## src/rtl/vc_credit_link.sv

```systemverilog
// vc_credit_link: pipelined point-to-point flit link with per-VC credit counters and a flush FSM.
// Define VC_CREDIT_LINK_PERF_EN to build the perf_flits/perf_stalls counters; otherwise they read 0.
module vc_credit_link #(
    parameter int FLIT_W      = 32,
    parameter int NUM_VCS     = 2,
    parameter int PIPE_STAGES = 2,
    parameter int BUFFER_SIZE = 8,
    localparam int VW = (NUM_VCS > 1) ? $clog2(NUM_VCS) : 1,
    localparam int CW = $clog2(BUFFER_SIZE + 1)
) (
    input  logic               clk,
    input  logic               rst,
    input  logic [FLIT_W-1:0]  tx_flit,
    input  logic [VW-1:0]      tx_vc,
    input  logic               tx_valid,
    output logic               tx_ready,
    output logic [FLIT_W-1:0]  rx_flit,
    output logic [VW-1:0]      rx_vc,
    output logic               rx_valid,
    input  logic [NUM_VCS-1:0] credit_return,
    output logic [NUM_VCS-1:0] credit_avail,
    input  logic               flush_req,
    output logic               flush_done,
    output logic               credit_err,
    output logic [31:0]        perf_flits,
    output logic [31:0]        perf_stalls
);

    typedef enum logic [1:0] {RUN, DRAIN, DONE} state_t;

    state_t             state, state_nx;
    logic [CW-1:0]      cnt [NUM_VCS];
    logic [NUM_VCS-1:0] ret;
    logic [NUM_VCS-1:0] acc_vc;
    logic               accept;
    logic               vc_ok;
    logic               fwd_busy;
    logic               crd_busy;
    logic               all_full;

    assign vc_ok    = (32'(tx_vc) < 32'(NUM_VCS));
    assign tx_ready = (state == RUN) && vc_ok && (cnt[tx_vc] != '0);
    assign accept   = tx_valid && tx_ready;

    always_comb begin
        acc_vc   = '0;
        all_full = 1'b1;
        for (int unsigned v = 0; v < NUM_VCS; v++) begin
            acc_vc[v]       = accept && (tx_vc == VW'(v));
            credit_avail[v] = (cnt[v] != '0);
            if (cnt[v] != CW'(BUFFER_SIZE))
                all_full = 1'b0;
        end
    end

    // Simultaneous accept and return on one VC cancel; a return onto a full counter is dropped and flagged.
    always_ff @(posedge clk) begin
        if (rst) begin
            for (int unsigned v = 0; v < NUM_VCS; v++)
                cnt[v] <= CW'(BUFFER_SIZE);
            credit_err <= 1'b0;
        end else begin
            for (int unsigned v = 0; v < NUM_VCS; v++) begin
                if (acc_vc[v] && !ret[v]) begin
                    cnt[v] <= cnt[v] - CW'(1);
                end else if (ret[v] && !acc_vc[v]) begin
                    if (cnt[v] == CW'(BUFFER_SIZE))
                        credit_err <= 1'b1;
                    else
                        cnt[v] <= cnt[v] + CW'(1);
                end
            end
        end
    end

    generate
        if (PIPE_STAGES == 0) begin : g_nopipe
            assign rx_flit  = tx_flit;
            assign rx_vc    = tx_vc;
            assign rx_valid = accept;
            assign ret      = credit_return;
            assign fwd_busy = 1'b0;
            assign crd_busy = 1'b0;
        end else begin : g_pipe
            logic [FLIT_W-1:0]      flit_q [PIPE_STAGES];
            logic [VW-1:0]          vc_q   [PIPE_STAGES];
            logic [PIPE_STAGES-1:0] val_q;
            logic [NUM_VCS-1:0]     crd_q  [PIPE_STAGES];

            always_ff @(posedge clk) begin
                if (rst) begin
                    val_q <= '0;
                    for (int unsigned i = 0; i < PIPE_STAGES; i++)
                        crd_q[i] <= '0;
                end else begin
                    val_q[0] <= accept;
                    crd_q[0] <= credit_return;
                    for (int unsigned i = 1; i < PIPE_STAGES; i++) begin
                        val_q[i] <= val_q[i-1];
                        crd_q[i] <= crd_q[i-1];
                    end
                end
            end

            always_ff @(posedge clk) begin
                flit_q[0] <= tx_flit;
                vc_q[0]   <= tx_vc;
                for (int unsigned i = 1; i < PIPE_STAGES; i++) begin
                    flit_q[i] <= flit_q[i-1];
                    vc_q[i]   <= vc_q[i-1];
                end
            end

            always_comb begin
                crd_busy = 1'b0;
                for (int unsigned i = 0; i < PIPE_STAGES; i++)
                    if (crd_q[i] != '0)
                        crd_busy = 1'b1;
            end

            assign rx_flit  = flit_q[PIPE_STAGES-1];
            assign rx_vc    = vc_q[PIPE_STAGES-1];
            assign rx_valid = val_q[PIPE_STAGES-1];
            assign ret      = crd_q[PIPE_STAGES-1];
            assign fwd_busy = |val_q;
        end
    endgenerate

    always_ff @(posedge clk) begin
        if (rst)
            state <= RUN;
        else
            state <= state_nx;
    end

    always_comb begin
        state_nx = state;
        case (state)
            RUN:     if (flush_req) state_nx = DRAIN;
            DRAIN:   if (!fwd_busy && !crd_busy && all_full) state_nx = DONE;
            DONE:    if (!flush_req) state_nx = RUN;
            default: state_nx = RUN;
        endcase
    end

    assign flush_done = (state == DONE);

`ifdef VC_CREDIT_LINK_PERF_EN
    logic [31:0] flits_q;
    logic [31:0] stalls_q;

    always_ff @(posedge clk) begin
        if (rst) begin
            flits_q  <= '0;
            stalls_q <= '0;
        end else begin
            if (accept)
                flits_q <= flits_q + 32'd1;
            if (tx_valid && !tx_ready)
                stalls_q <= stalls_q + 32'd1;
        end
    end

    assign perf_flits  = flits_q;
    assign perf_stalls = stalls_q;
`else
    assign perf_flits  = '0;
    assign perf_stalls = '0;
`endif

endmodule

```

## config.mk

```make
export PLATFORM = asap7
export DESIGN_NAME = vc_credit_link
export DESIGN_NICKNAME = d
export VERILOG_FILES = /design/src/rtl/vc_credit_link.sv
export SDC_FILE = /design/constraint.sdc
export NUM_CORES = 1
export LEC_CHECK = 0
export BUFFER_PORTS_ARGS = -buffer_cell BUFx2_ASAP7_75t_R
export CORE_MARGIN = 1
export CORE_UTILIZATION = 49
export CORNER = BC
export DETAILED_ROUTE_END_ITERATION = 6
export GPL_ROUTABILITY_DRIVEN = 0
export MAX_ROUTING_LAYER = M5
export PLACE_DENSITY = 0.85
export SETUP_SLACK_MARGIN = 20.0
export SYNTH_ARGS = -nofsm -noshare
export SYNTH_HDL_FRONTEND = slang
export SYNTH_SLANG_ARGS = --single-unit
```

## constraint.sdc

```tcl
# times in ps, capacitances in fF
create_clock -name clk -period 290 [get_ports clk]
set_input_delay 58 -clock clk [delete_from_list [all_inputs] [get_ports clk]]
set_output_delay 58 -clock clk [all_outputs]
set_load 10 [all_outputs]
```

# After elaboration in Yosys (flattened, before gate mapping)

Memories as Yosys holds them, arrays and structs flattened.
Cells that the tools add are included.

Flip-flop bits (word level): 5
Bits in latches: 0
RAM bits: 78
ROM bits: 0
Input bits: 39
Output and inout bits: 103
Logic and storage cells: 90
Memories kept: 4

Add/sub/neg operators: 4
Multiply operators: 0
Divide/modulo/power cells: 0
$lt $le $gt $ge: 0
Equal/unequal tests: 9
Shift operators: 0
Multiplexer cells: 39
Bitwise operators: 7
Reductions and logical operators: 24

Memory list:

| name          | words | width | rd ports | clocked after memory_dff | wr ports | RTL line | text |
|---|---|---|---|---|---|---|---|
| g_pipe.flit_q | 2     | 32    | 2        | 0                        | 2        | 85       | `logic [FLIT_W-1:0] flit_q [PIPE_STAGES];` |
| cnt           | 2     | 4     | 3        | 0                        | 2        | 32       | `logic [CW-1:0] cnt [NUM_VCS];` |
| g_pipe.crd_q  | 2     | 2     | 2        | 0                        | 2        | 88       | `logic [NUM_VCS-1:0] crd_q [PIPE_STAGES];` |
| g_pipe.vc_q   | 2     | 1     | 2        | 0                        | 2        | 86       | `logic [VW-1:0] vc_q [PIPE_STAGES];` |

Operators with widths:

| cell                                                               | count |
|---|---|
| 1-bit two-way mux                                                  | 29 |
| 4-bit two-way mux                                                  | 4 |
| 4-bit nonzero test                                                 | 3 |
| 1-bit logical AND                                                  | 10 |
| 2-bit two-way mux                                                  | 5 |
| 4-bit by 1-bit adder with 4-bit output, second input constant      | 2 |
| 4-bit == test, second input constant                               | 2 |
| 4-bit inequality test, second input constant                       | 2 |
| 4-bit by 1-bit subtractor with 4-bit output, second input constant | 2 |
| 1-bit zero test                                                    | 6 |
| 2-bit inequality test, second input constant                       | 3 |
| 1-bit bitwise OR                                                   | 6 |
| 2-bit case mux with 3 select lines                                 | 1 |
| 2-bit nonzero test                                                 | 2 |
| 3-bit AND reduction                                                | 1 |
| 2-bit by 1-bit == test with 1-bit output, second input constant    | 1 |
| 2-bit == test, second input constant                               | 1 |
| 2-bit zero test                                                    | 1 |
| 2-bit OR reduction                                                 | 1 |
| 1-bit NOT                                                          | 1 |

# Longest topological paths before layout

Gate-level depths: netlist (run 1).
An unclocked memory read counts as a cell.

Depth after elaboration: 12
Mapped depth: 9
Gate-level depth less buffers: 8

# Worst setup path before layout (run 1)

Ideal clock, no wire load.

Kind: input to register
Start: in rst
End: mem cnt[0][2] (netlist name)
Setup time: 14.2 ps
Data arrival time: 211.0 ps
Data required time: 275.8 ps
Slack: 64.8 ps
Cell stages on the path: 8
Path buffers: 2
Cell sequence: BUFx2 > INVx1 > BUFx2 > AND3x1 > FAx1 > AND3x1 > OR3x1 > AOI21x1

RTL lines:

| element         | RTL line | text |
|---|---|---|
| start, declared | 12       | `input logic rst,` |
| end, declared   | 32       |  |

==> results of run 1 <==
## metrics by stage
step,hold slack [ps],setup slack (ps),total power (uW),utilization (%)
after floorplan,28.2,64.8,723,-
after global placement,28.2,55.7,727,54.3
after detailed placement,28.4,51.0,731,54.3
after CTS,2.97,26.0,1020,57.0
after global routing,-0.0719,21.2,1050,57.3
final,4.32,26.6,1020,57.3
## synth_stat cells
cell / n
AO32x1: 5
FAx1: 1
OR4x1: 2
OAI21x1: 1
BUFx6f: 1
OR3x1: 6
INVx2: 1
INVx1: 82
DFFHQNx1: 83
OR5x1: 1
AND3x2: 1
AND4x1: 3
AO211x2: 1
OR2x2: 2
AOI211x1: 1
AND2x2: 8
BUFx2: 98
XNOR2x2: 2
TIELOx1: 1
NAND2x1: 6
AND3x1: 7
AND4x2: 2
NOR3x1: 2
NAND3x1: 3
OA21x2: 2
OA211x2: 5
XOR2x2: 2
NOR2x1: 7
AO21x1: 6
AOI21x1: 5
AND5x1: 1
## final cells by class
type	count	area, sq um	share of cell area [%]
well taps	68	1.98	3.99
clock buffers	11	1.33	2.67
clock inverters	5	0.977	1.96
flip-flops and latches	83	24.2	48.7
inverters	83	3.65	7.33
tie cells	64	2.80	5.63
repair buffers	81	5.90	11.9
multi-input cells	82	8.88	17.9
## kinds of logic (layout without fill, tap and decap cells)
logic type / Yosys count / after routing / share of synthesized area (%)
XOR/XNOR: 4 / 4 / 1.46
adder cells (fa/ha/maj): 1 / 1 / 0.463
other: 1 / 64 / 0.0993
flip-flops: 83 / 83 / 54.9
buffers and inverters: 182 / 180 / 24.8
AO/OA/AOI/OAI: 26 / 26 / 6.82
AND/OR/NAND/NOR: 51 / 51 / 11.4
## critical path, cell delays in order, from the launching register on
cell and delay (ps):
DFFHQNx1 63, AND4x2 41, AOI21x1 10, AND3x1 15, BUFx2 25
## report_power, final
group          total [uW]  switching [uW]  internal (uW)  leakage (uW)
sequential            475            25.0            450        0.0126
clock                 299             170            129       0.00154
combinational         244             173           71.3        0.0116
total                1020             368            651        0.0258
## state kept, by name (all words and copies together) (netlist names)
| register | cells |
|---|---|
| cnt | 8 |
| g_pipe.vc_q | 2 |
| state | 2 |
| g_pipe.flit_q | 64 |
| g_pipe.crd_q | 4 |
| credit_err | 1 |
| g_pipe.val_q | 2 |
## timing repair
item	4_1_cts	5_1_grt
setup buffers	0	0
hold buffers	0	4
hold endpoints to repair	0	4
## how the worst max path moves through the flow
stage	start	end	slack, ps	depth (start not counted)
after floorplan	rst	cnt[0][2]	65	8
final	cnt[0][0]	tx_ready	27	4
after global routing	cnt[0][0]	tx_ready	21	4
after global placement	rst	cnt[1][1]	56	6
after detailed placement	rst	cnt[1][2]	51	6
after CTS	cnt[0][0]	tx_ready	26	4
## per-layer routing
metal	part of all wire (%)	vias up	global-route usage (%)
M2	34	1113	10.7
M7	0	-	-
M4	11	87	3.46
M6	0	0	-
M1	-	992	-
M5	11	0	4.14
M3	44	202	11.3
==> flow_metrics.tcl, run 1 <==
set metrics [dict create \
    status "complete, no violations" \
    syn_to_final_growth_pct 12.8 \
    synth_area_sq_um 44.1 \
    holdPathEnd "g_pipe.flit_q[0][21]" \
    r2r_setup_slack_ps 59 \
    insertedDiodeCount 0 \
    ys_ff_latch 83 \
    r2r_end "cnt[0][2]" \
    yosysUniqueCellTypes 31 \
    grt.overflow.total 0 \
    placed_area_sq_um 47.1 \
    end_kind "primary output" \
    setup-tns-final_ps 0 \
    power_density_nw_per_um2 20500 \
    hp-class "in -> reg" \
    avgSynthCellArea_sq_um 0.127 \
    r2r_cells 7 \
    ys.warnings.count 1 \
    fin_nets 444 \
    clk_latency_ps 49 \
    clock-root-buffer "BUFx2" \
    cp_data_required_time_ps 232 \
    wirelength_m2_um 222 \
    fin_cells 477 \
    relSlewSlack_pct 79.4 \
    setup_violations 0 \
    hold_depth 1 \
    vias 2394 \
    worst_setup_path_start_kind "flip-flop" \
    ys_seq_area_share_pct 54.9 \
    cts_sinks 83 \
    synth_cells 348 \
    viasPerCell 5.02 \
    drc 0 \
    critPathKind "reg -> out" \
    hold_viol 0 \
    drive_gt1_share_pct 30.1 \
    finClkSkew_ps 4.84 \
    cts_max_level 3 \
    core_area_sq_um 86.8 \
    final.min_clock_period_ps 263 \
    arrival_ps 205 \
    path_clk_slew_ps 35 \
    ctsResizeCount 0 \
    wl_m4_um 74 \
    cts_buffer_depth 2 \
    start_util_pct 50.8 \
    grt_pass1_wl_um 1010 \
    hold_start "tx_flit[21]" \
    grt_usage_pct 7.76 \
    p_leak_uw 0.0258 \
    finalWirelength_um 651 \
    drt-initial-drc-count 25 \
    num_rows 34 \
    clock.fmax_ghz 3.80 \
    dp_hpwl_um 542 \
    dpl.cell_count 457 \
    worst_slew_pin_slew_ps 66.1 \
    grt_max_degree 17 \
    dieArea_sq_um 132 \
    critPathMaxFanout 6 \
    m3WireLength_um 285 \
    die_height_um 11.5 \
    ant_nets 0 \
    period_share_pct 90.8 \
    drv_slew 0 \
    nFillCells 413 \
    first_global_vias 2403 \
    cts_tree "built" \
    rsz0062_at_grt "false" \
    r2r_start "cnt[0][0]" \
    drv_cap 0 \
    final_cell_mix "90 x BUFx2, 83 x DFFHQNx1, 82 x INVx1" \
    final_common_cell "BUFx2" \
    io_pins 142 \
    numCtsBuffers 9 \
    vdd_drop_max_mv 5.88 \
    synth_top_area_share_pct 54.9 \
    wl_per_cell_um 1.36 \
    die_x_um 11.5 \
    drt_pass1_iterations 3 \
    synth_largest_area_cell "DFFHQNx1" \
    ys_top_cells_by_area "DFFHQNx1 55%, BUFx2 16%, INVx1 8.1%, AND2x2 1.6%, AND3x1 1.4%" \
    final_area_sq_um 49.7 \
    io_buffers 77 \
]
Power figures use the tool's default switching activity.
==> inputs of run 2 (changes only) <==
--- a/config.mk
+++ b/config.mk
@@ -6,6 +6,7 @@
 export NUM_CORES = 1
 export LEC_CHECK = 0
 export BUFFER_PORTS_ARGS = -buffer_cell BUFx2_ASAP7_75t_R
+export CORE_ASPECT_RATIO = 0.8
 export CORE_MARGIN = 1
 export CORE_UTILIZATION = 49
 export CORNER = BC
==> flow_metrics.tcl, run 2 (same netlist as run 1, synthesis figures left out) <==
set metrics [dict create \
    drt-initial-drc-count 50 \
    largest_register_ffs 64 \
    clkPwrFrac_pct 33.3 \
    grt_usage_pct 7.94 \
    cts_setup_buffers 0 \
    cts_sinks 83 \
    finish.utilization_pct 56.2 \
    nFillCells 451 \
    numCtsBuffers 9 \
    grt_max_degree 16 \
    drive_gt1_share_pct 29.6 \
    fin_nets 440 \
    core_area_sq_um 88.1 \
    drc 0 \
    clock-root-buffer "BUFx2" \
    cts_tree "built" \
    dp_hpwl_um 541 \
    fin_cells 467 \
    io_buffers 77 \
    crit_slowest_cell "DFFHQNx1" \
    ctsResizeCount 0 \
    status "complete, no violations" \
    insertedDiodeCount 0 \
    start_util_pct 50.0 \
    slowest_delay_ps 62 \
    setup-tns-final_ps 0 \
    holdBufCountCts 0 \
    path_clk_slew_ps 32 \
    syn_to_final_growth_pct 12.4 \
    p_leak_uw 0.0262 \
    io_pins 142 \
    worst_setup_path_start_kind "flip-flop" \
    p_int_uw 715 \
    worst_slew_pin_slew_ps 67.6 \
    vdd_drop_max_mv 6.69 \
    drt_pass1_iterations 4 \
    arrival_ps 203 \
    end_kind "primary output" \
    num_rows 31 \
    rsz0062_at_grt "false" \
    final_cell_mix "87 x BUFx2, 82 x INVx1, 82 x DFFHQNx1" \
    pwr-share-seq_pct 44.2 \
    hold_viol 0 \
    critPathKind "reg -> out" \
    cts_buffer_depth 2 \
    first_global_vias 2424 \
    clock.fmax_ghz 3.84 \
    finalWirelength_um 656 \
    die_height_um 10.5 \
    finClkSkew_ps 4.51 \
    combPwrFrac_pct 22.4 \
    critPathMaxFanout 6 \
    relSlewSlack_pct 78.9 \
    largestRegisters "g_pipe.flit_q x64, cnt x8, g_pipe.crd_q x4" \
    dieArea_sq_um 132 \
    dpl.cell_count 451 \
    cp_data_required_time_ps 232 \
    drv_cap 0 \
    largest_register "g_pipe.flit_q" \
    switching_power_uw 360 \
    cts_max_level 3 \
    ant_nets 0 \
    switching_share_pct 33.5 \
    power_density_nw_per_um2 21700 \
    die_x_um 12.6 \
    clk_latency_ps 49 \
    period_share_pct 89.9 \
    grt_pass1_wl_um 1030 \
    vias 2403 \
    wl_per_cell_um 1.40 \
    final_common_cell "BUFx2" \
    r2r_setup_slack_ps 58 \
    hp-class "in -> reg" \
    viasPerCell 5.15 \
    setup_violations 0 \
    final.min_clock_period_ps 261 \
    drv_slew 0 \
    grt.overflow.total 0 \
    path_cells "AND4x2, AOI21x1, AND3x1, BUFx2" \
]
==> run 2: cell count changes in the layout (fill, tap and decap cells not counted), sizes merged <==
cell     change
CKINVDC      -1
BUF          -2
INV          -1
==> run 2: metrics by stage <==
stage | setup slack, ps | power [uW] | hold slack, ps | area (sq um)
6_report | 29.4 | 1080 | 5.29 | 49.5
4_1_cts | 26.3 | 1080 | 3.95 | 49.5
3_3_place_gp | 55.9 | 727 | 28.2 | 46.9
2_1_floorplan | 64.8 | 723 | 28.2 | 46.8
3_5_place_dp | 51.7 | 729 | 28.4 | 46.9
5_1_grt | 21.1 | 1100 | 0.793 | 49.5
==> run 2: layout make-up <==
| cell class | count | area, sq um | area share, % |
|---|---|---|---|
| flip-flops and latches | 83 | 24.2 | 48.9 |
| repair buffers | 77 | 5.61 | 11.3 |
| clock buffers | 13 | 2.04 | 4.12 |
| multi-input cells | 82 | 8.88 | 17.9 |
| well taps | 62 | 1.81 | 3.65 |
| inverters | 83 | 3.65 | 7.36 |
| clock inverters | 3 | 0.539 | 1.09 |
| tie cells | 64 | 2.80 | 5.65 |
==> run 2: path summary, 6_finish.rpt <==
kind                         from                    to  cells past startpoint
max                     cnt[0][1]              tx_ready                      4
min                    tx_flit[6]   g_pipe.flit_q[0][6]                      1
max reg2reg             cnt[0][1]             cnt[0][2]                      8
min reg2reg  g_pipe.flit_q[0][29]  g_pipe.flit_q[0][61]                      1
==> run 2: critical path: cells and delay by family (launching register included) <==
family                 cells  cell delay, ps
AOI/OAI and AO/OA          1              10
DFF                        1              62
and+or+nand+nor            2              54
buffers and inverters      1              25
==> run 2: power groups by stage <==
stage	Combinational, uW	Clock, uW	Sequential [uW]
final	241	358	475
after global routing	249	375	478
after CTS	240	363	475
after detailed placement	240	0	489
after global placement	238	0	489
after floorplan	237	0	485
==> run 2: per-layer routing <==
metal | part of all wire (%) | routed length (um) | track usage, % | vias to the layer above
M3 | 42 | 273 | 11.2 | 203
M1 | - | - | - | 984
M4 | 12 | 81 | 4.18 | 94
M6 | 0 | 0 | - | 0
M2 | 33 | 217 | 10.6 | 1122
M5 | 13 | 84 | 4.47 | 0
M7 | 0 | 0 | - | -
==> inputs of run 3 (changes only) <==
--- a/config.mk
+++ b/config.mk
@@ -10,10 +10,11 @@
 export CORE_MARGIN = 1
 export CORE_UTILIZATION = 49
 export CORNER = BC
+export CTS_CLUSTER_SIZE = 8
 export DETAILED_ROUTE_END_ITERATION = 6
 export GPL_ROUTABILITY_DRIVEN = 0
 export MAX_ROUTING_LAYER = M5
-export PLACE_DENSITY = 0.85
+export PLACE_DENSITY_LB_ADDON = 0.25
 export SETUP_SLACK_MARGIN = 20.0
 export SYNTH_ARGS = -nofsm -noshare
 export SYNTH_HDL_FRONTEND = slang
==> flow_metrics.tcl, run 3 (same netlist as run 1, synthesis figures left out) <==
set metrics [dict create \
    status "complete, no violations" \
    period_share_pct 90.0 \
    io_pins 142 \
    final_common_cell "BUFx2" \
    syn_to_final_growth_pct 13.2 \
    cts_setup_buffers 0 \
    hold_viol 0 \
    cts_sinks 83 \
    drc 0 \
    pre_cts_ws_ps 50.4 \
    highest_layer "M5" \
    ant_nets 0 \
    drv_slew 0 \
    end_kind "primary output" \
    largest_register_ffs 64 \
    r2r_end "cnt[0][2]" \
    ctsResizeCount 0 \
    drv_cap 0 \
    placed_area_sq_um 46.9 \
    r2r_cells 8 \
    fin_nets 440 \
    critPathMaxFanout 6 \
    grt.overflow.total 0 \
    r2r_setup_slack_ps 59 \
    grt_max_degree 16 \
    nFillCells 453 \
    finClkSkew_ps 4.06 \
    start_util_pct 50.0 \
    drive_gt1_share_pct 29.4 \
    io_buffers 77 \
    hold_start "tx_flit[12]" \
    drt_pass1_iterations 3 \
    hold_depth 1 \
    core_area_sq_um 88.1 \
    whs_ps 5.24 \
    setup_violations 0 \
    final_area_sq_um 49.9 \
    r2r_start "cnt[0][0]" \
    grt_usage_pct 7.54 \
    die_height_um 10.5 \
    cts_max_level 3 \
    final.min_clock_period_ps 261 \
    final_cell_mix "87 x BUFx2, 83 x DFFHQNx1, 82 x INVx1" \
    viasPerCell 5.05 \
    wl_per_cell_um 1.34 \
    m3WireLength_um 252 \
    arrival_ps 203 \
    hp-class "in -> reg" \
    first_global_vias 2282 \
    vias 2358 \
    fin_ws_ps 29.1 \
    power_density_nw_per_um2 22400 \
    grt_pass1_wl_um 990 \
    die_x_um 12.6 \
    clk_latency_ps 49 \
    setup-tns-final_ps 0 \
    drt-initial-drc-count 22 \
    finalWirelength_um 626 \
    cp_data_required_time_ps 232 \
    dieArea_sq_um 132 \
    worst_setup_path_start_kind "flip-flop" \
    holdPathEnd "g_pipe.flit_q[0][12]" \
    wl_m4_um 70 \
    critPathKind "reg -> out" \
    worst_slew_pin_slew_ps 68.4 \
    cts_tree "built" \
    relSlewSlack_pct 78.6 \
    path_clk_slew_ps 32 \
    num_rows 31 \
    clock.fmax_ghz 3.83 \
    clock-root-buffer "BUFx2" \
    largestRegisters "g_pipe.flit_q x64, cnt x8, g_pipe.crd_q x4" \
    wirelength_m2_um 228 \
    dpl.cell_count 451 \
    vdd_drop_max_mv 9.43 \
    largest_register "g_pipe.flit_q" \
    numCtsBuffers 9 \
    cts_buffer_depth 2 \
    p_leak_uw 0.0266 \
    holdBufCountCts 0 \
    rsz0062_at_grt "false" \
    fin_cells 467 \
    dp_hpwl_um 510 \
    insertedDiodeCount 0 \
]
-- run 3: cell types whose count changed in the layout (fill, tap and decap cells not counted) --
| cell | change |
|---|---|
| BUFx24 | +1 |
| CKINVDCx5p33 | -1 |
| CKINVDCx6p67 | +1 |
| DFFHQNx1 | +1 |
| DFFHQNx2 | -1 |
| INVx5 | -1 |
-- run 3: how the worst max path moves through the flow --
stage / depth (start not counted) / slack, ps / startpoint / to
after global placement: 6 / 53 / rst / cnt[1][1]
final: 4 / 29 / cnt[0][0] / tx_ready
after global routing: 4 / 20 / cnt[0][0] / tx_ready
after CTS: 4 / 28 / cnt[0][0] / tx_ready
after detailed placement: 6 / 50 / rst / cnt[1][1]
after floorplan: 8 / 65 / rst / cnt[0][2]
-- run 3: routing by layer --
metal | vias to the layer above | GRT usage (%)
M1 | 984 | -
M2 | 1082 | 11.1
M3 | 189 | 9.97
M4 | 103 | 3.47
M5 | 0 | 4.47
M6 | 0 | -
M7 | - | -
-- run 3: power breakdown --
group	internal (uW)	total [uW]	switching, uW
Sequential	450	475	24.6
Combinational	70.4	240	170
Clock	238	403	165
-- run 3: layout make-up --
cell class	count	area (sq um)	area share, %
tap	62	1.81	3.62
clock inverter	2	0.467	0.935
inverter	83	3.65	7.31
clock buffer	14	2.48	4.97
sequential	83	24.2	48.5
tie	64	2.80	5.61
timing repair buffer	77	5.61	11.3
multi-input combinational	82	8.88	17.8
-- run 3: critical path: stages (launching register included) --
cell,delay [ps]
DFFHQNx1,63
AND4x2,41
AOI21x1,10
AND3x1,15
BUFx2,25
-- run 3: through the flow --
stage                     total power (uW)  util (%)
after CTS                             1120      56.6
after floorplan                        723         -
after detailed placement               729      53.3
final                                 1120      56.6
after global placement                 728      53.3
after global routing                  1150      56.6
